Note: the PDK is modified. The flow below ran on IHP SG13G2 with a modified .lib file, in which the cells' delays, pin capacitances and power were randomly rescaled. The results are therefore not those of the original IHP SG13G2. The other PDK files (.lef, .gds, wire RC) are unchanged.

==> src/rtl/mem_pkg.sv <==
// Shared constants and types for the data-memory request controller.
package mem_pkg;
  localparam logic [2:0] F3_B  = 3'b000;
  localparam logic [2:0] F3_H  = 3'b001;
  localparam logic [2:0] F3_W  = 3'b010;
  localparam logic [2:0] F3_BU = 3'b100;
  localparam logic [2:0] F3_HU = 3'b101;

  localparam int NUM_LANES   = 4;
  localparam int TIMEOUT_DEF = 255;

  typedef enum logic [1:0] {IDLE, WAIT, RESP} state_t;
endpackage

==> src/rtl/lsu_load_align.sv <==
// Picks the addressed byte/half out of a bus word and sign/zero-extends it.
module lsu_load_align
  import mem_pkg::*;
(
  input  logic [2:0]  funct3,
  input  logic [1:0]  addr_lo,
  input  logic [31:0] word,
  output logic [31:0] rdata
);
  logic [NUM_LANES-1:0][7:0] lanes;
  logic [7:0]  b;
  logic [15:0] h;

  always_comb begin
    lanes = word;
    b     = lanes[addr_lo];
    h     = addr_lo[1] ? word[31:16] : word[15:0];
    rdata = word;
    case (funct3)
      F3_B:    rdata = {{24{b[7]}}, b};
      F3_H:    rdata = {{16{h[15]}}, h};
      F3_BU:   rdata = {24'b0, b};
      F3_HU:   rdata = {16'b0, h};
      default: rdata = word;
    endcase
  end
endmodule

==> src/rtl/data_mem_ctrl.sv <==
// Data-memory responder: validates core requests, runs one req/ack bus cycle
// per access while stalling the core, and returns extended load data.
module data_mem_ctrl
  import mem_pkg::*;
#(
  parameter int ADDR_W  = 32,
  parameter int TIMEOUT = TIMEOUT_DEF
) (
  input  logic              clk,
  input  logic              reset_n,
  input  logic              mem_read,
  input  logic              mem_write,
  input  logic [2:0]        funct3,
  input  logic [ADDR_W-1:0] addr,
  input  logic [31:0]       wdata,
  output logic [31:0]       rdata,
  output logic              stall,
  output logic              misaligned,
  output logic              access_fault,
  output logic              bus_req,
  output logic              bus_we,
  output logic [ADDR_W-1:0] bus_addr,
  output logic [3:0]        bus_be,
  output logic [31:0]       bus_wdata,
  input  logic              bus_ack,
  input  logic              bus_err,
  input  logic [31:0]       bus_rdata
);
  state_t state, state_nxt;
  logic [7:0] cnt;
  logic [2:0] f3_q;
  logic [1:0] alo_q;
  logic [31:0] ld_ext;
  logic [NUM_LANES-1:0]      be_c;
  logic [NUM_LANES-1:0][7:0] wd_c;
  logic req, both, f3_ok, misal, in_idle;
  logic accept, rej_fault, rej_misal;
  logic to_hit, wait_done, wait_fault, stall_c;

  // Lane enables and replicated store data, one slice per byte lane
  for (genvar l = 0; l < NUM_LANES; l++) begin : g_lane
    localparam logic [1:0] LN = 2'(l);
    assign be_c[l] = (funct3[1:0] == 2'b00) ? (addr[1:0] == LN) :
                     (funct3[1:0] == 2'b01) ? (addr[1] == LN[1]) : 1'b1;
    assign wd_c[l] = (funct3[1:0] == 2'b00) ? wdata[7:0] :
                     (funct3[1:0] == 2'b01) ? wdata[8*(l%2) +: 8] : wdata[8*l +: 8];
  end

  always_comb begin
    req     = mem_read | mem_write;
    both    = mem_read & mem_write;
    in_idle = (state == IDLE);
    f3_ok   = mem_write ? (funct3 inside {F3_B, F3_H, F3_W})
                        : (funct3 inside {F3_B, F3_H, F3_W, F3_BU, F3_HU});
    misal   = ((funct3 == F3_H || funct3 == F3_HU) && addr[0]) ||
              (funct3 == F3_W && addr[1:0] != 2'b00);
    rej_fault = in_idle && req && (both || !f3_ok);
    rej_misal = in_idle && req && !both && f3_ok && misal;
    accept    = in_idle && req && !both && f3_ok && !misal;
    // err beats ack; timeout only when neither arrived on the last allowed cycle
    to_hit     = (cnt == 8'(TIMEOUT));
    wait_done  = bus_err | bus_ack | to_hit;
    wait_fault = (state == WAIT) && (bus_err || (!bus_ack && to_hit));
  end

  always_comb begin
    state_nxt = state;
    stall_c   = 1'b0;
    case (state)
      IDLE: if (accept) begin
        state_nxt = WAIT;
        stall_c   = 1'b1;
      end
      WAIT: begin
        stall_c = 1'b1;
        if (wait_done) state_nxt = RESP;
      end
      RESP:    state_nxt = IDLE;
      default: state_nxt = IDLE;
    endcase
  end

  // Gate with reset so a request held during reset never stalls the core
  assign stall = reset_n & stall_c;

  lsu_load_align u_align (
    .funct3  (f3_q),
    .addr_lo (alo_q),
    .word    (bus_rdata),
    .rdata   (ld_ext)
  );

  always_ff @(posedge clk or negedge reset_n) begin
    if (!reset_n) begin
      state        <= IDLE;
      cnt          <= '0;
      rdata        <= '0;
      bus_req      <= 1'b0;
      bus_we       <= 1'b0;
      bus_addr     <= '0;
      bus_be       <= '0;
      bus_wdata    <= '0;
      misaligned   <= 1'b0;
      access_fault <= 1'b0;
      f3_q         <= '0;
      alo_q        <= '0;
    end else begin
      state        <= state_nxt;
      misaligned   <= rej_misal;
      access_fault <= rej_fault | wait_fault;
      if (accept) begin
        bus_req   <= 1'b1;
        bus_we    <= mem_write;
        bus_addr  <= {addr[ADDR_W-1:2], 2'b00};
        bus_be    <= be_c;
        bus_wdata <= wd_c;
        f3_q      <= funct3;
        alo_q     <= addr[1:0];
        cnt       <= 8'd1;
      end else if (state == WAIT) begin
        if (wait_done) begin
          bus_req <= 1'b0;
          cnt     <= '0;
        end else begin
          cnt <= cnt + 8'd1;
        end
        if (wait_fault)                rdata <= '0;
        else if (bus_ack && !bus_we)   rdata <= ld_ext;
      end
    end
  end
endmodule

==> config.mk <==
export PLATFORM = ihp-sg13g2
export DESIGN_NAME = data_mem_ctrl
export DESIGN_NICKNAME = d
export VERILOG_FILES = /design/src/rtl/mem_pkg.sv /design/src/rtl/lsu_load_align.sv /design/src/rtl/data_mem_ctrl.sv
export SDC_FILE = /design/constraint.sdc
export NUM_CORES = 1
export LEC_CHECK = 0
export BUFFER_PORTS_ARGS = -buffer_cell sg13g2_buf_2
export CAP_MARGIN = 20
export CORE_UTILIZATION = 35
export CTS_CLUSTER_DIAMETER = 100
export DETAILED_ROUTE_END_ITERATION = 10
export GPL_TIMING_DRIVEN = 0
export LIB_FILES = /design/modified/sg13g2_stdcell_typ_1p20V_25C.lib
export PLACE_DENSITY = 0.7
export SLEW_MARGIN = 20
export SYNTH_ARGS = -nofsm -noshare
export SYNTH_HDL_FRONTEND = slang
export SYNTH_SLANG_ARGS = --single-unit
==> constraint.sdc <==
create_clock -name clk -period 1.4 [get_ports clk]
set_input_delay 0.07 -clock clk [delete_from_list [all_inputs] [get_ports clk]]
set_output_delay 0.07 -clock clk [all_outputs]
set_load 0.01 [all_outputs]
==> ihp-sg13g2_excerpts/config.mk <==
# Some lines of ihp-sg13g2/config.mk
# A value set with ?= is a default, which the design's own settings replace.
export DONT_USE_CELLS += \
sg13g2_lgcp_1 \
sg13g2_sighold \
sg13g2_slgcp_1 \
sg13g2_dfrbp_2
export CORE_MARGIN ?= 17.5
export PLACE_DENSITY ?= 0.65
export MIN_ROUTING_LAYER    ?= Metal2
export MAX_ROUTING_LAYER    ?= Metal5
==> ihp-sg13g2_excerpts/tech.lef <==
# Some lines of ihp-sg13g2/lef/sg13g2_tech.lef
LAYER Metal2
  TYPE ROUTING ;
  DIRECTION VERTICAL ;
  PITCH 0.48 ;
  WIDTH 0.20 ;
END Metal2
LAYER Metal3
  TYPE ROUTING ;
  DIRECTION HORIZONTAL ;
  PITCH 0.42 ;
  WIDTH 0.20 ;
END Metal3
LAYER Metal4
  TYPE ROUTING ;
  DIRECTION VERTICAL ;
  PITCH 0.48 ;
  WIDTH 0.20 ;
END Metal4
LAYER Metal5
  TYPE ROUTING ;
  DIRECTION HORIZONTAL ;
  PITCH 0.42 ;
  WIDTH 0.20 ;
END Metal5
# Some lines of ihp-sg13g2/lef/sg13g2_stdcell.lef
SITE CoreSite
  CLASS CORE ;
  SIZE 0.48 BY 3.78 ;
END CoreSite
==> ihp-sg13g2_excerpts/setRC.tcl <==
# Some lines of ihp-sg13g2/setRC.tcl
# Resistance in kohm and capacitance in pF, per um of wire. Final timing uses extracted values instead.
set_layer_rc -layer Metal2 -resistance 2.53519E-03 -capacitance 1.69121E-04
set_layer_rc -layer Metal3 -resistance 1.54329E-03 -capacitance 1.82832E-04
set_layer_rc -layer Metal4 -resistance 6.31424E-04 -capacitance 1.66454E-04
set_layer_rc -layer Metal5 -resistance 6.84051E-04 -capacitance 8.57431E-05
set_wire_rc -signal -resistance 2.07259E-03 -capacitance 1.73072E-04
set_wire_rc -clock -resistance 2.48603E-03 -capacitance 1.44812E-04
==> ihp-sg13g2_excerpts/modified/cells.lib <==
/* Modified .lib (not the original IHP SG13G2 values) */
/* Excerpt of the modified library that the flow read. Cells: for some kinds of gate, the type with
   the most total area after synthesis (run 1). It also covers part of the worst setup path after
   synthesis (run 1). Delay tables are given for some arcs of that path, cut to the rows and columns
   near its slews and loads. Where several tables fit an arc's edges, the slowest sets its delay;
   tables that set no delay on this path are left out. The other tables are samples, cut to their
   first index points. Everything else is left out. */
/* /design/modified/sg13g2_stdcell_typ_1p20V_25C.lib (modified) */
library (sg13g2_stdcell_typ_1p20V_25C) {
  delay_model : table_lookup;
  capacitive_load_unit (1,pf);
  leakage_power_unit : "1pW";
  time_unit : "1ns";
  voltage_unit : "1V";
  nom_voltage : 1.2;
  power_lut_template (POWER_7x7ds1) {
    variable_1 : input_transition_time;
    variable_2 : total_output_net_capacitance;
  }
  lu_table_template (TIMING_DELAY_7x7ds1) {
    variable_1 : input_net_transition;
    variable_2 : total_output_net_capacitance;
  }
  power_lut_template (passive_POWER_7x1ds1) {
    variable_1 : input_transition_time;
  }
  cell (sg13g2_a221oi_1) {
    area : 14.5152;
    cell_leakage_power : 74.1923;
    pin (Y) {
      direction : "output";
      function : "!((A1*A2)+(B1*B2)+C1)";
      max_capacitance : 0.3;
      timing () {
        related_pin : "A1";
        timing_sense : negative_unate;
        timing_type : combinational;
        cell_rise (TIMING_DELAY_7x7ds1) {
          index_1 ("0.0186, 0.0966, 0.174");
          index_2 ("0.001, 0.0234");
          values ( \
            "0.0726172, 0.208998", \
            "0.0918932, 0.229704", \
            "0.105271, 0.245312" \
          );
        }
      }
      internal_power () {
        related_pin : "C1";
        rise_power (POWER_7x7ds1) {
          index_1 ("0.0186, 0.0966, 0.174");
          index_2 ("0.001, 0.0234, 0.039");
          values ( \
            "0.00394583, 0.00427667, 0.00427777", \
            "0.00379413, 0.00402364, 0.00406025", \
            "0.00393664, 0.00402888, 0.00399725" \
          );
        }
      }
    }
    pin (A1) {
      direction : "input";
      capacitance : 0.00272923;
    }
    pin (A2) {
      direction : "input";
      capacitance : 0.00276227;
    }
    pin (B1) {
      direction : "input";
      capacitance : 0.00269057;
    }
    pin (B2) {
      direction : "input";
      capacitance : 0.00277894;
    }
    pin (C1) {
      direction : "input";
      capacitance : 0.00262743;
    }
  }
  cell (sg13g2_and3_1) {
    area : 12.7008;
    cell_leakage_power : 77.7309;
    pin (X) {
      direction : "output";
      function : "(A*B*C)";
      max_capacitance : 0.3;
      timing () {
        related_pin : "C";
        timing_sense : positive_unate;
        timing_type : combinational;
        cell_rise (TIMING_DELAY_7x7ds1) {
          index_1 ("0.0186, 0.0966");
          index_2 ("0.001, 0.0234, 0.039");
          values ( \
            "0.0700169, 0.12126, 0.151252", \
            "0.08976, 0.141447, 0.171373" \
          );
        }
      }
    }
    pin (A) {
      direction : "input";
      capacitance : 0.00296679;
    }
    pin (B) {
      direction : "input";
      capacitance : 0.00294186;
    }
    pin (C) {
      direction : "input";
      capacitance : 0.0029513;
    }
  }
  cell (sg13g2_buf_4) {
    area : 14.5152;
    cell_leakage_power : 185.545;
    pin (X) {
      direction : "output";
      function : "A";
      max_capacitance : 1.2;
      timing () {
        related_pin : "A";
        timing_sense : positive_unate;
        timing_type : combinational;
        cell_rise (TIMING_DELAY_7x7ds1) {
          index_1 ("0.0186, 0.0966");
          index_2 ("0.001, 0.0936, 0.156");
          values ( \
            "0.0566902, 0.117178, 0.152395", \
            "0.0900496, 0.151483, 0.186518" \
          );
        }
      }
    }
    pin (A) {
      direction : "input";
      capacitance : 0.00366513;
    }
  }
  cell (sg13g2_dfrbpq_1) {
    area : 48.9888;
    cell_leakage_power : 316.52;
    pin (Q) {
      direction : "output";
      function : "IQ";
      max_capacitance : 0.3;
      timing () {
        related_pin : "CLK";
        timing_sense : non_unate;
        timing_type : rising_edge;
        cell_fall (TIMING_DELAY_7x7ds1) {
          index_1 ("0.0186, 0.0966");
          index_2 ("0.001, 0.0234");
          values ( \
            "0.106457, 0.144291", \
            "0.132407, 0.170329" \
          );
        }
      }
    }
    pin (CLK) {
      direction : "input";
      capacitance : 0.0025758;
      internal_power () {
        rise_power (passive_POWER_7x1ds1) {
          index_1 ("0.0186, 0.0966");
          values ( \
            "0.00983165, 0.00948784" \
          );
        }
      }
    }
    pin (D) {
      direction : "input";
      capacitance : 0.00132025;
    }
    pin (RESET_B) {
      direction : "input";
      capacitance : 0.00473059;
    }
    ff (IQ,IQN) {
      clear : "RESET_B'";
      clocked_on : "CLK";
      next_state : "D";
    }
  }
  cell (sg13g2_inv_1) {
    area : 5.4432;
    cell_leakage_power : 51.6626;
    pin (Y) {
      direction : "output";
      function : "!(A)";
      max_capacitance : 0.3;
      timing () {
        related_pin : "A";
        timing_sense : negative_unate;
        timing_type : combinational;
        cell_rise (TIMING_DELAY_7x7ds1) {
          index_1 ("0.0186, 0.0966, 0.174");
          index_2 ("0.001, 0.0234");
          values ( \
            "0.0176856, 0.0730113", \
            "0.0342567, 0.109546", \
            "0.042535, 0.138486" \
          );
        }
      }
    }
    pin (A) {
      direction : "input";
      capacitance : 0.00286745;
    }
  }
  cell (sg13g2_mux2_1) {
    area : 18.144;
    cell_leakage_power : 194.608;
    pin (X) {
      direction : "output";
      function : "(!S*A0)+(S*A1)";
      max_capacitance : 0.3;
      timing () {
        related_pin : "S";
        timing_sense : negative_unate;
        timing_type : combinational;
        when : "(A0 * !A1)";
        cell_fall (TIMING_DELAY_7x7ds1) {
          index_1 ("0.0186, 0.0966");
          index_2 ("0.001, 0.0234, 0.039");
          values ( \
            "0.0956388, 0.141232, 0.16616", \
            "0.118674, 0.164218, 0.18923" \
          );
        }
      }
      internal_power () {
        related_pin : "S";
        rise_power (POWER_7x7ds1) {
          index_1 ("0.0186, 0.0966, 0.174");
          index_2 ("0.001, 0.0234");
          values ( \
            "0.00916754, 0.00955194", \
            "0.00907528, 0.0094402", \
            "0.00904377, 0.00933718" \
          );
        }
      }
    }
    pin (A0) {
      direction : "input";
      capacitance : 0.00342008;
    }
    pin (A1) {
      direction : "input";
      capacitance : 0.00354807;
    }
    pin (S) {
      direction : "input";
      capacitance : 0.00621188;
    }
  }
  cell (sg13g2_nand2_1) {
    area : 7.2576;
    cell_leakage_power : 44.6851;
    pin (Y) {
      direction : "output";
      function : "!(A*B)";
      max_capacitance : 0.3;
      timing () {
        related_pin : "A";
        timing_sense : negative_unate;
        timing_type : combinational;
        cell_rise (TIMING_DELAY_7x7ds1) {
          index_1 ("0.0186, 0.0966");
          index_2 ("0.001, 0.0234");
          values ( \
            "0.0136308, 0.0521162", \
            "0.0262234, 0.0777078" \
          );
        }
      }
    }
    pin (A) {
      direction : "input";
      capacitance : 0.00245304;
    }
    pin (B) {
      direction : "input";
      capacitance : 0.0025314;
    }
  }
  cell (sg13g2_nor2_1) {
    area : 7.2576;
    pin (Y) {
      direction : "output";
      function : "!(A+B)";
      max_capacitance : 0.3;
      timing () {
        related_pin : "A";
        timing_sense : negative_unate;
        timing_type : combinational;
        cell_rise (TIMING_DELAY_7x7ds1) {
          index_1 ("0.0186, 0.0966, 0.174");
          index_2 ("0.001, 0.0234, 0.039");
          values ( \
            "0.0377531, 0.155625, 0.236426", \
            "0.0590495, 0.183636, 0.264709", \
            "0.0706212, 0.208076, 0.290183" \
          );
        }
      }
    }
    pin (A) {
      direction : "input";
      capacitance : 0.00364882;
    }
    pin (B) {
      direction : "input";
      capacitance : 0.00350287;
    }
  }
  cell (sg13g2_nor2b_1) {
    area : 9.072;
    cell_leakage_power : 95.0883;
    pin (Y) {
      direction : "output";
      function : "!(A+!B_N)";
      max_capacitance : 0.3;
    }
    pin (A) {
      direction : "input";
      capacitance : 0.00350818;
    }
    pin (B_N) {
      direction : "input";
      capacitance : 0.00271912;
    }
  }
  cell (sg13g2_o21ai_1) {
    area : 9.072;
    cell_leakage_power : 68.3856;
    pin (Y) {
      direction : "output";
      function : "!((A1+A2)*B1)";
      max_capacitance : 0.3;
      timing () {
        related_pin : "A1";
        timing_sense : negative_unate;
        timing_type : combinational;
        cell_rise (TIMING_DELAY_7x7ds1) {
          index_1 ("0.0186, 0.0966, 0.174");
          index_2 ("0.001, 0.0234");
          values ( \
            "0.0494627, 0.165484", \
            "0.0705577, 0.189464", \
            "0.0842742, 0.209986" \
          );
        }
      }
    }
    pin (A1) {
      direction : "input";
      capacitance : 0.00364127;
    }
    pin (A2) {
      direction : "input";
      capacitance : 0.00360785;
    }
    pin (B1) {
      direction : "input";
      capacitance : 0.0034664;
    }
  }
  cell (sg13g2_or2_1) {
    area : 9.072;
    cell_leakage_power : 66.6391;
    pin (X) {
      direction : "output";
      function : "(A+B)";
      max_capacitance : 0.3;
      timing () {
        related_pin : "A";
        timing_sense : positive_unate;
        timing_type : combinational;
        cell_rise (TIMING_DELAY_7x7ds1) {
          index_1 ("0.0186, 0.0966, 0.174");
          index_2 ("0.001, 0.0234, 0.039");
          values ( \
            "0.0434024, 0.0942026, 0.127646", \
            "0.0720184, 0.123222, 0.156706", \
            "0.0904727, 0.142345, 0.175798" \
          );
        }
      }
    }
    pin (A) {
      direction : "input";
      capacitance : 0.00222187;
    }
    pin (B) {
      direction : "input";
      capacitance : 0.00206741;
    }
  }
  cell (sg13g2_tielo) {
    area : 7.2576;
    cell_leakage_power : 25.4531;
    pin (L_LO) {
      direction : "output";
      function : "0";
    }
  }
}
# results with the modified .lib
# The excerpt's cells in the synthesized netlist (run 1)
synth_cells_by_type:
  columns: ["cell_type", "n", "area_um2"]
  rows:
  - ["dfrbpq_1", 117, 5731.7]
  - ["mux2_1", 97, 1760.0]
  - ["a221oi_1", 31, 450.0]
  - ["nand2_1", 32, 232.2]
  - ["o21ai_1", 25, 226.8]
  - ["inv_1", 39, 212.3]
  - ["nor2b_1", 21, 190.5]
  - ["buf_4", 9, 130.6]
  - ["and3_1", 9, 114.3]
  - ["nor2_1", 13, 94.3]
  - ["or2_1", 4, 36.3]
  - ["tielo", 1, 7.3]
  - ["other types (21)", 132, 1384.0]
  - ["all cells", 530, 10570.3]

# Slew, load and delay along the worst setup path after synthesis (run 1)
# OpenSTA, ideal clock, no wires.
synth_launch:
  kind: "register -> register"
  launch_clock_arrival_ns: 0.0000
synth_path_arcs:
  columns: ["cell_type", "pins", "edges", "input_transition_ns", "output_load_pF", "arc_delay_ns", "t_out_ns"]
  rows:
  - ["dfrbpq_1", "CLK->Q", "rise->fall", 0.0000, 0.0111, 0.1172, 0.1172]
  - ["nor2_1", "A->Y", "fall->rise", 0.0299, 0.0056, 0.0653, 0.1826]
  - ["and4_1", "C->X", "rise->rise", 0.0590, 0.0087, 0.1217, 0.3042]
  - ["and3_1", "C->X", "rise->rise", 0.0414, 0.0026, 0.0795, 0.3838]
  - ["buf_2", "A->X", "rise->rise", 0.0211, 0.0360, 0.0887, 0.4724]
  - ["buf_4", "A->X", "rise->rise", 0.0664, 0.0367, 0.1007, 0.5731]
  - ["mux2_1", "S->X", "rise->fall", 0.0435, 0.0013, 0.1037, 0.6768]
synth_path_end:
  t_arrival_ns: 0.6768
  required_time_ns: 1.3185
  setup_slack_ns: 0.6417

# results with the modified .lib
==> results of run 1 <==
-- worst max-delay path by stage --
stage                         to  slack [ns]  cells past startpoint
floorplan              bus_be[1]        0.64                      6
global placement       rdata[30]        0.05                      1
detailed placement  access_fault        0.18                     11
CTS                        stall        0.13                     10
global route               stall        0.07                     10
finish                     stall        0.15                     10
-- placed cells by master, fill, tap and decap left out, types with 2 or more instances in the layout --
cell	count
sg13g2_and4_1	4
sg13g2_buf_2	231
sg13g2_nand4_1	4
sg13g2_mux2_1	97
sg13g2_nand3_1	10
sg13g2_nand2b_1	6
sg13g2_a21o_1	12
sg13g2_buf_8	38
sg13g2_and3_1	9
sg13g2_or2_1	4
sg13g2_nor2_1	13
sg13g2_buf_4	9
sg13g2_a221oi_1	31
sg13g2_or4_1	2
sg13g2_nor2b_1	21
sg13g2_dlygate4sd3_1	102
sg13g2_dfrbpq_1	117
sg13g2_nor4_1	2
sg13g2_nor3_1	7
sg13g2_and2_1	6
sg13g2_nor3_2	2
sg13g2_inv_1	39
sg13g2_a21oi_1	25
sg13g2_tielo	2
sg13g2_buf_16	16
sg13g2_nand3b_1	2
sg13g2_o21ai_1	25
sg13g2_nand2_1	32
sg13g2_a22oi_1	10
sg13g2_buf_1	69
-- worst max-delay path, cell delays in order --
cell                  delay, ns
sg13g2_dlygate4sd3_1       0.30
sg13g2_buf_2               0.08
sg13g2_o21ai_1             0.09
sg13g2_and4_1              0.12
sg13g2_nand3_1             0.05
sg13g2_buf_2               0.10
sg13g2_buf_4               0.08
sg13g2_buf_1               0.15
sg13g2_a21oi_1             0.07
sg13g2_buf_2               0.07
-- registers in the layout, indices dropped and copies added (netlist names), 2 cells and up --
name,cells
alo_q,2
bus_addr,30
f3_q,3
rdata,32
cnt,8
bus_wdata,32
state,2
bus_be,4
-- kinds of logic after synthesis --
family | Yosys count | synth area share, %
buf+inv | 83 | 6.64
compound gates | 103 | 11.0
flops | 117 | 54.2
mux | 97 | 16.7
simple gates | 129 | 11.4
other cells | 1 | 0.0687
-- final cells by class --
type                    count  area, µm²  area share (%)
inverters                  39        212            1.32
plain buffers              44        490            3.04
tie cells                   2       14.5          0.0901
multi-input cells         329       4130            25.6
flip-flops and latches    117       5730            35.6
repair buffers            361       3920            24.3
clock buffers              60       1600            9.96
-- layer usage --
layer   share of wire [%]  GRT usage, %
Metal5              0.013             0
Metal3                 44          15.0
Metal2                 54          23.2
Metal4                2.0         0.368
-- synth_stat cells (all sizes together) --
cell | number | share of area (%)
nor3 | 9 | 0.91
nor4 | 2 | 0.21
nand3 | 10 | 0.86
a21oi | 25 | 2.1
and3 | 10 | 1.2
mux2 | 97 | 17
or2 | 4 | 0.34
a21o | 12 | 1.4
inv | 39 | 2.0
nor2 | 14 | 1.0
or3 | 1 | 0.12
tielo | 1 | 0.069
nand4 | 4 | 0.41
nand2b | 7 | 0.65
buf | 44 | 4.6
and4 | 4 | 0.55
nor2b | 22 | 1.9
or4 | 2 | 0.27
o21ai | 25 | 2.1
nand2 | 32 | 2.2
nand3b | 2 | 0.24
a22oi | 10 | 1.0
a221oi | 31 | 4.3
dfrbpq | 117 | 54
and2 | 6 | 0.51
-- power breakdown --
group	switching, µW	internal, µW	total [µW]
logic	1640	1760	3410
clock network	1340	3240	4590
registers	447	5490	5940
-- through the flow --
step	instance area, µm²	util (%)	power [µW]
floorplan	10600	-	7530
global placement	12500	42.3	8940
finish	16100	54.6	13900
global route	16100	54.6	14600
CTS	16100	54.6	13900
detailed placement	12800	43.5	9080
==> impl_summary.txt, run 1 <==
----------------------------------------------------
[Run status]
  Outcome ... finished with violations
  Violated checks ... fanout limit

[Clocking]
  Root buffer cell ... sg13g2_buf_8
  H-tree depth ... 5
  Number of buffers created by CTS ... 49
  Clock insertion delay at the later pin of the skew report ... 0.29 ns
  Number of setup buffers added after CTS ... 0
  Sink count of the clock tree ... 117
  CTS Hold Bufs ... 102
  Count of cells resized by post-cts repair ... 0
  TritonCTS clock tree ... done
  Clock Path Buffers ... 3
  CTS clock-pin slew for the worst setup and hold paths ... 0.02 ns

[STA]
  Final critical delay including setup and external delays ... 1.25 ns
  Post-layout worst setup margin ... 0.148 ns
  Fmax achieved ... 0.799 GHz
  Setup Total Neg Slack ... 0 ns
  Clock Skews ... 0.0202 ns
  Pins over their fanout limit ... 1
  Hold violation total from the final report ... 0
  Final setup viols ... 0
  Final cycle utilization of the critical path ... 89.4%
  Final-layout worst hold slack ... 0.0184 ns
  Unrepaired setup endpoints after global routing ... no
  Tightest Pin Transition ... 0.285 ns
  Worst relative slew slack ... 88.6%
  Max-slew violations ... 0

[Placement]
  # placed instances ... 790
  Worst slack at placement ... 0.177 ns
  IO Port Bufs ... 207
  GP Congestion ... 0.605
  HPWL after detailed placement ... 21.5 mm

[Worst setup path]
  Worst Path Max Fanout ... 8
  Endpoint kind of the worst setup timing path ... primary output
  Flop2flop setup slack ... 0.16 ns
  Worst Setup SP ... funct3[2]
  Data arrival, critical path ... 1.18 ns
  RR Startpoint ... state[1]
  Worst flop-to-flop path endpoint ... access_fault
  Nature of the critical path startpoint ... input port
  Required time of the critical path ... 1.33 ns
  Kind of critical path ... input port to primary output
  Depth of the worst register-to-register path ... 11

[Floorplanning]
  # IOs ... 210
  Die outline height ... 209 µm
  Die area ... 43600 µm²
  Area of the placeable core ... 29500 µm²
  Well tap count ... 0
  Standard-cell rows ... 45
  Die X-Extent ... 209 µm
  Effective utilization at floorplan ... 35.9%

[Finish]
  # diodes ... 0
  Filler Cells Inserted ... 1551
  Area growth from synthesis to final layout ... 52.3%
  Net count reported at finish ... 1048
  Fraction of final layout cells with drive strength greater than 1 ... 31.5%
  Number of standard cells in the final layout excluding fillers ... 952

[GRT]
  Global-route usage over all layers ... 9.42%
  First-pass GRT wire length ... 45.7 mm
  Vias in the first global route ... 6042
  Largest net degree at the start of global routing ... 17
  Number of antenna violations at the first check in global routing ... 0
  Total global routing overflow ... 0

[Min path]
  Number of instances on the worst hold path ... 5
  Hold EP ... access_fault
  Hold Crit Start ... funct3[1]
  HP Class ... input port to flop

[Drt]
  DR vias/cell ... 5.91
  Total Routed Length ... 30.7 mm
  Number of iterations in the first detailed-routing pass ... 4
  Total length of routed Metal4 wires ... 606 µm
  Via total after detailed routing ... 5622
  Number of violations reported at the end of detailed-routing iteration 0 ... 310
  Count of antenna-violating nets left after detailed routing ... 0
  Total Metal3 wirelength after detailed routing ... 13.6 mm
  DRC errors left ... 0
  Length of routed wiring on Metal2 ... 16.4 mm
  Wirelength per Cell ... 32.2 µm

[Logic synthesis]
  Avg Cell Area, Syn ... 19.9 µm²
  Total standard cell area after synthesis ... 10600 µm²
  Seq/Total Area, Yosys ... 54.2%
  Cell count after synthesis ... 530
  Seq cells post-synth ... 117
  Number of warnings reported in the yosys synthesis log ... 1
  Count of cell types in the netlist ... 33

[Power and ir drop]
  P_leak ... 0.474 µW
  Power per cell area ... 865 nW/µm²
  Peak VDD IR ... 0.0142 V

[Run]
  Max-Cap Viols ... 0

----------------------------------------------------
Note: power is estimated with default switching activity, not from simulation.
==> run 2: changes to the inputs <==
Settings changed: CORE_UTILIZATION 35 to 50, PLACE_DENSITY 0.7 to 0.91.
# results with the modified .lib
==> impl_summary.txt, run 2 (synthesis gave the netlist of run 1 again) <==
----------------------------------------------------
[Run status]
  Outcome ... finished with violations
  Violated checks ... fanout limit

[Clocking]
  Clock insertion delay at the later pin of the skew report ... 0.28 ns (about the same)
  Sink count of the clock tree ... 117 (unchanged)
  CTS clock-pin slew for the worst setup and hold paths ... 0.02 ns (about the same)
  Clock Path Buffers ... 3 (unchanged)
  Root buffer cell ... sg13g2_buf_8
  Number of buffers created by CTS ... 49 (unchanged)
  TritonCTS clock tree ... done
  H-tree depth ... 5 (unchanged)
  Count of cells resized by post-cts repair ... 0 (unchanged)

[Worst setup path]
  Data arrival, critical path ... 1.19 ns (about the same)
  Required time of the critical path ... 1.33 ns (about the same)
  Kind of critical path ... input port to primary output
  Worst Path Max Fanout ... 8 (unchanged)
  Nature of the critical path startpoint ... input port
  Endpoint kind of the worst setup timing path ... primary output

[Drt]
  Count of antenna-violating nets left after detailed routing ... 0 (unchanged)
  Number of violations reported at the end of detailed-routing iteration 0 ... 515 (+66%)
  Total Routed Length ... 32.2 mm (+5.0%)
  Wirelength per Cell ... 33.9 µm (+5.1%)
  DRC errors left ... 0 (unchanged)
  DR vias/cell ... 6.33 (+7.3%)
  Number of iterations in the first detailed-routing pass ... 4 (unchanged)
  Via total after detailed routing ... 6024 (+7.2%)

[Floorplanning]
  Well tap count ... 0 (unchanged)
  Effective utilization at floorplan ... 50.8% (+15 points)
  Area of the placeable core ... 20800 µm² (-29%)
  Die area ... 32500 µm² (-25%)
  Die outline height ... 180 µm (-14%)
  Die X-Extent ... 180 µm (-14%)
  Standard-cell rows ... 38 (-16%)
  # IOs ... 210 (unchanged)

[Placement]
  HPWL after detailed placement ... 20.6 mm (-4.2%)
  Worst slack at placement ... 0.203 ns (+0.0255 ns)
  GP Congestion ... 0.602 (-0.40%)
  IO Port Bufs ... 207 (unchanged)

[GRT]
  Total global routing overflow ... 0 (unchanged)
  Vias in the first global route ... 5972 (-1.2%)
  Number of antenna violations at the first check in global routing ... 0 (unchanged)
  Largest net degree at the start of global routing ... 17 (unchanged)
  First-pass GRT wire length ... 47.7 mm (+4.4%)
  Global-route usage over all layers ... 13.1% (+3.7 points)

[Finish]
  Largest registers in the final layout ... bus_wdata x32, rdata x32, bus_addr x30
  Area taken by multi-input logic gates ... 4130 µm² (unchanged)
  Fraction of final layout cells with drive strength greater than 1 ... 31.5% (+0.033 points)
  Area growth from synthesis to final layout ... 52.3% (about the same)
  Most common library cell in the layout ignoring fill and taps ... sg13g2_buf_2
  # diodes ... 0 (unchanged)
  Storage element area ... 5730 µm² (unchanged)
  Commonest cells after routing, fill and taps aside ... sg13g2_buf_2, sg13g2_dfrbpq_1, sg13g2_dlygate4sd3_1, sg13g2_mux2_1, sg13g2_buf_1
  Net count reported at finish ... 1047 (-0.095%)
  Filler Cells Inserted ... 732 (-53%)

[Power and ir drop]
  Power per cell area ... 873 nW/µm² (+0.88%)
  P_leak ... 0.250 µW (-47%)
  Peak VDD IR ... 0.0163 V (+15%)

[STA]
  Fmax achieved ... 0.795 GHz (-0.50%)
  Setup Total Neg Slack ... 0 ns (unchanged)
  Max-slew violations ... 0 (unchanged)
  Final setup viols ... 0 (unchanged)
  Pins over their fanout limit ... 1 (unchanged)
  Final critical delay including setup and external delays ... 1.26 ns (+0.00630 ns)
  Unrepaired setup endpoints after global routing ... no
  Clock Skews ... 0.00809 ns (-0.0121 ns)
  Worst relative slew slack ... 89.6% (+1.0 points)
  Hold violation total from the final report ... 0 (unchanged)
  Tightest Pin Transition ... 0.260 ns (-0.0257 ns)
  Post-layout worst setup margin ... 0.142 ns (-0.00629 ns)
  Final cycle utilization of the critical path ... 89.8% (+0.45 points)

[Min path]
  HP Class ... input port to flop

[Run]
  Max-Cap Viols ... 0 (unchanged)

----------------------------------------------------
run 2: cell types whose count changed in the layout (fill, tap and decap cells not counted), sizes merged:
cell | previous run | this run
buf | 363 | 362
run 2: through the flow:
| step | cell area (µm²) | power (µW) | instances | util, % | hold WS [ns] |
|---|---|---|---|---|---|
| after floorplan | 10600 | 7530 | 531 | - | 0.137 |
| after global placement | 12500 | 8840 | 738 | 59.8 | 0.198 |
| after detailed placement | 12800 | 9050 | 789 | 61.6 | 0.199 |
| after CTS | 16100 | 13900 | 949 | 77.1 | 0.000386 |
| after global routing | 16100 | 14600 | 951 | 77.3 | 0.0166 |
| final | 16100 | 14100 | 951 | 77.3 | 0.0157 |
run 2: final cells by class:
type	instances	share of cell area, %
repair buffers	360	24.3
multi-input cells	329	25.7
inverters	39	1.32
plain buffers	44	3.04
clock buffers	60	9.97
flip-flops and latches	117	35.6
tie cells	2	0.0902
run 2: routing by layer:
layer   wire (µm)  track usage [%]  vias up
Metal5         32                0        -
Metal4       2770             1.55        4
Metal3      12400             17.6      347
Metal2      17000             35.5     2858
Metal1          -                -     2815
run 2: timing repair:
action                    in CTS  in global routing
hold buffers                 100                  2
setup buffers                  0                  0
hold endpoints to repair      96                  2
run 2: critical path, stage by stage:
cell and delay, ns:
sg13g2_dlygate4sd3_1 0.30, sg13g2_buf_2 0.08, sg13g2_o21ai_1 0.09, sg13g2_and4_1 0.13, sg13g2_nand3_1 0.05, sg13g2_buf_2 0.10
sg13g2_buf_4 0.08, sg13g2_buf_1 0.15, sg13g2_a21oi_1 0.07, sg13g2_buf_2 0.08
run 2: path summary, 6_finish.rpt:
kind	to	cells past startpoint	startpoint	slack [ns]
setup / recovery	stall	10	funct3[0]	0.14
hold / removal	access_fault	5	funct3[1]	0.02
setup reg to reg	rdata[12]	11	state[1]	0.15
hold reg to reg	rdata[15]	2	rdata[15]	0.21
max in group asynchronous	bus_wdata[30]	5	reset_n	0.76
min in group asynchronous	bus_be[3]	3	reset_n	0.16
run 2: report_power, final:
| group | internal (µW) | switching (µW) | total [µW] |
|---|---|---|---|
| logic | 1760 | 1730 | 3490 |
| registers | 5490 | 478 | 5970 |
| clock network | 3240 | 1350 | 4590 |
| total | 10500 | 3550 | 14100 |
==> run 3: changes to the inputs <==
Settings changed: MAX_ROUTING_LAYER from default to Metal4.
# results with the modified .lib
==> impl_summary.txt, run 3 (synthesis gave the netlist of run 1 again) <==
----------------------------------------------------
[Floorplanning]
  Area of the placeable core ... 20800 µm² (unchanged)
  Standard-cell rows ... 38 (unchanged)
  Die area ... 32500 µm² (unchanged)
  Die outline height ... 180 µm (unchanged)
  Die X-Extent ... 180 µm (unchanged)
  # IOs ... 210 (unchanged)
  Well tap count ... 0 (unchanged)
  Effective utilization at floorplan ... 50.8% (unchanged)

[STA]
  Setup Total Neg Slack ... 0 ns (unchanged)
  Final critical delay including setup and external delays ... 1.26 ns (+0.00167 ns)
  Final setup viols ... 0 (unchanged)
  Fmax achieved ... 0.794 GHz (-0.13%)
  Hold violation total from the final report ... 0 (unchanged)
  Unrepaired setup endpoints after global routing ... no
  Clock Skews ... 0.00887 ns (+0.000784 ns)
  Post-layout worst setup margin ... 0.140 ns (-0.00167 ns)
  Pins over their fanout limit ... 1 (unchanged)
  Final-layout worst hold slack ... 0.0184 ns (+0.00271 ns)
  Tightest Pin Transition ... 0.274 ns (+0.0141 ns)
  Final cycle utilization of the critical path ... 90.0% (+0.12 points)
  Max-slew violations ... 0 (unchanged)
  Worst relative slew slack ... 89.1% (-0.56 points)

[Finish]
  Filler Cells Inserted ... 732 (unchanged)
  Final Util ... 77.3% (unchanged)
  Largest registers in the final layout ... bus_wdata x32, rdata x32, bus_addr x30
  Most common library cell in the layout ignoring fill and taps ... sg13g2_buf_2
  # diodes ... 0 (unchanged)
  Net count reported at finish ... 1047 (unchanged)
  Area taken by multi-input logic gates ... 4130 µm² (unchanged)
  Storage element area ... 5730 µm² (unchanged)
  Commonest cells after routing, fill and taps aside ... sg13g2_buf_2, sg13g2_dfrbpq_1, sg13g2_dlygate4sd3_1, sg13g2_mux2_1, sg13g2_buf_1
  Area growth from synthesis to final layout ... 52.3% (unchanged)
  Number of standard cells in the final layout excluding fillers ... 951 (unchanged)
  Fraction of final layout cells with drive strength greater than 1 ... 31.5% (unchanged)

[Drt]
  Count of antenna-violating nets left after detailed routing ... 0 (unchanged)
  Length of routed wiring on Metal2 ... 17.1 mm (+0.95%)
  Wirelength per Cell ... 33.9 µm (about the same)
  Top layer reached by signal wires ... Metal4
  Number of violations reported at the end of detailed-routing iteration 0 ... 528 (+2.5%)
  Total Routed Length ... 32.2 mm (about the same)
  DR vias/cell ... 6.34 (about the same)
  Number of iterations in the first detailed-routing pass ... 5 (+1)
  DRC errors left ... 0 (unchanged)
  Total length of routed Metal4 wires ... 2.63 mm (-5.3%)
  Total Metal3 wirelength after detailed routing ... 12.5 mm (+0.34%)
  Via total after detailed routing ... 6026 (+0.033%)

[Run status]
  Outcome ... finished with violations
  Violated checks ... fanout limit

[GRT]
  Total global routing overflow ... 0 (unchanged)
  Vias in the first global route ... 5996 (+0.40%)
  Number of antenna violations at the first check in global routing ... 0 (unchanged)
  Global-route usage over all layers ... 18.2% (+5.1 points)
  First-pass GRT wire length ... 47.9 mm (+0.41%)
  Largest net degree at the start of global routing ... 17 (unchanged)

[Placement]
  IO Port Bufs ... 207 (unchanged)
  Worst slack at placement ... 0.203 ns (unchanged)
  HPWL after detailed placement ... 20.6 mm (unchanged)
  # placed instances ... 789 (unchanged)
  GP Congestion ... 0.758 (+26%)

[Power and ir drop]
  Power per cell area ... 874 nW/µm² (+0.15%)
  Peak VDD IR ... 0.0163 V (about the same)
  P_leak ... 0.250 µW (unchanged)

[Worst setup path]
  Kind of critical path ... flop to flop
  Data arrival, critical path ... 1.44 ns (+0.25 ns)
  Worst Path Max Fanout ... 8 (unchanged)
  Flop2flop setup slack ... 0.14 ns (about the same)
  Count of buffer and inverter cells on the critical path ... 7 (+1)
  Cell type with the highest occurrence count on the critical path ... sg13g2_buf_1
  Kind of cell adding the most delay to the critical path ... buffers and inverters
  Required time of the critical path ... 1.58 ns (+0.25 ns)
  Cell-by-cell listing of the critical path ... nand2b_2 > buf_8 > buf_1 > or4_1 > buf_2 > nand2_1 > buf_4 > buf_1 > buf_2 > buf_1 > a221oi_1
  Nature of the critical path startpoint ... flop
  Standard cell with the maximum stage delay on the critical path ... sg13g2_or4_1
  Endpoint kind of the worst setup timing path ... flop
  Delay of the slowest cell on the worst path ... 0.17 ns (-0.13 ns)

[Clocking]
  Number of buffers created by CTS ... 49 (unchanged)
  Sink count of the clock tree ... 117 (unchanged)
  H-tree depth ... 5 (unchanged)
  TritonCTS clock tree ... done
  Clock Path Buffers ... 3 (unchanged)
  CTS clock-pin slew for the worst setup and hold paths ... 0.02 ns (about the same)
  Clock insertion delay at the later pin of the skew report ... 0.28 ns (about the same)
  Root buffer cell ... sg13g2_buf_8
  Count of cells resized by post-cts repair ... 0 (unchanged)

[Run]
  Max-Cap Viols ... 0 (unchanged)

[Min path]
  HP Class ... input port to flop

----------------------------------------------------
[run 3: cell counts in the layout (fill, tap and decap cells not counted)]
Identical to the previous run, type by type.
[run 3: worst reg2reg max path: cells and delay by family, from the launching register on]
family / cells / stage delay (ns)
AO/OA/AOI/OAI: 1 / 0.06
buffers and inverters: 7 / 0.72
flip-flops: 1 / 0.12
AND/OR/NAND/NOR: 3 / 0.26
[run 3: layout make-up]
type,instances,share of cell area (%)
Timing Repair Buffer,360,24.3
Tie cell,2,0.0902
Clock buffer,60,9.97
Sequential cell,117,35.6
Buffer,44,3.04
Inverter,39,1.32
Multi-Input combinational cell,329,25.7
[run 3: metrics by stage]
step / power [µW] / instance area, µm²
after global placement: 8840 / 12500
after CTS: 13900 / 16100
after floorplan: 7530 / 10600
final: 14100 / 16100
after detailed placement: 9050 / 12800
after global routing: 14600 / 16100
[run 3: per-layer routing]
metal / vias up / global-route usage, %
Metal5: - / -
Metal4: 0 / 1.50
Metal3: 353 / 17.6
Metal2: 2865 / 35.6
Metal1: 2808 / -
[run 3: worst paths after layout]
check,from,depth (start not counted),to
worst min register to register,rdata[15],2,rdata[15]
worst min-delay path,funct3[1],5,access_fault
min in group asynchronous,reset_n,3,bus_be[3]
worst max-delay path,state[1],11,rdata[12]
worst max register to register,state[1],11,rdata[12]
max in group asynchronous,reset_n,5,bus_wdata[23]
[run 3: what timing repair did]
item                                   in CTS  in global routing
hold buffers                              100                  2
endpoints found under the hold margin      96                  2
setup buffers                               0                  0
[run 3: report_power, final]
part           total, µW  internal (µW)  switching (µW)
Combinational       3490           1760            1730
Clock               4600           3240            1360
Sequential          5980           5500             489
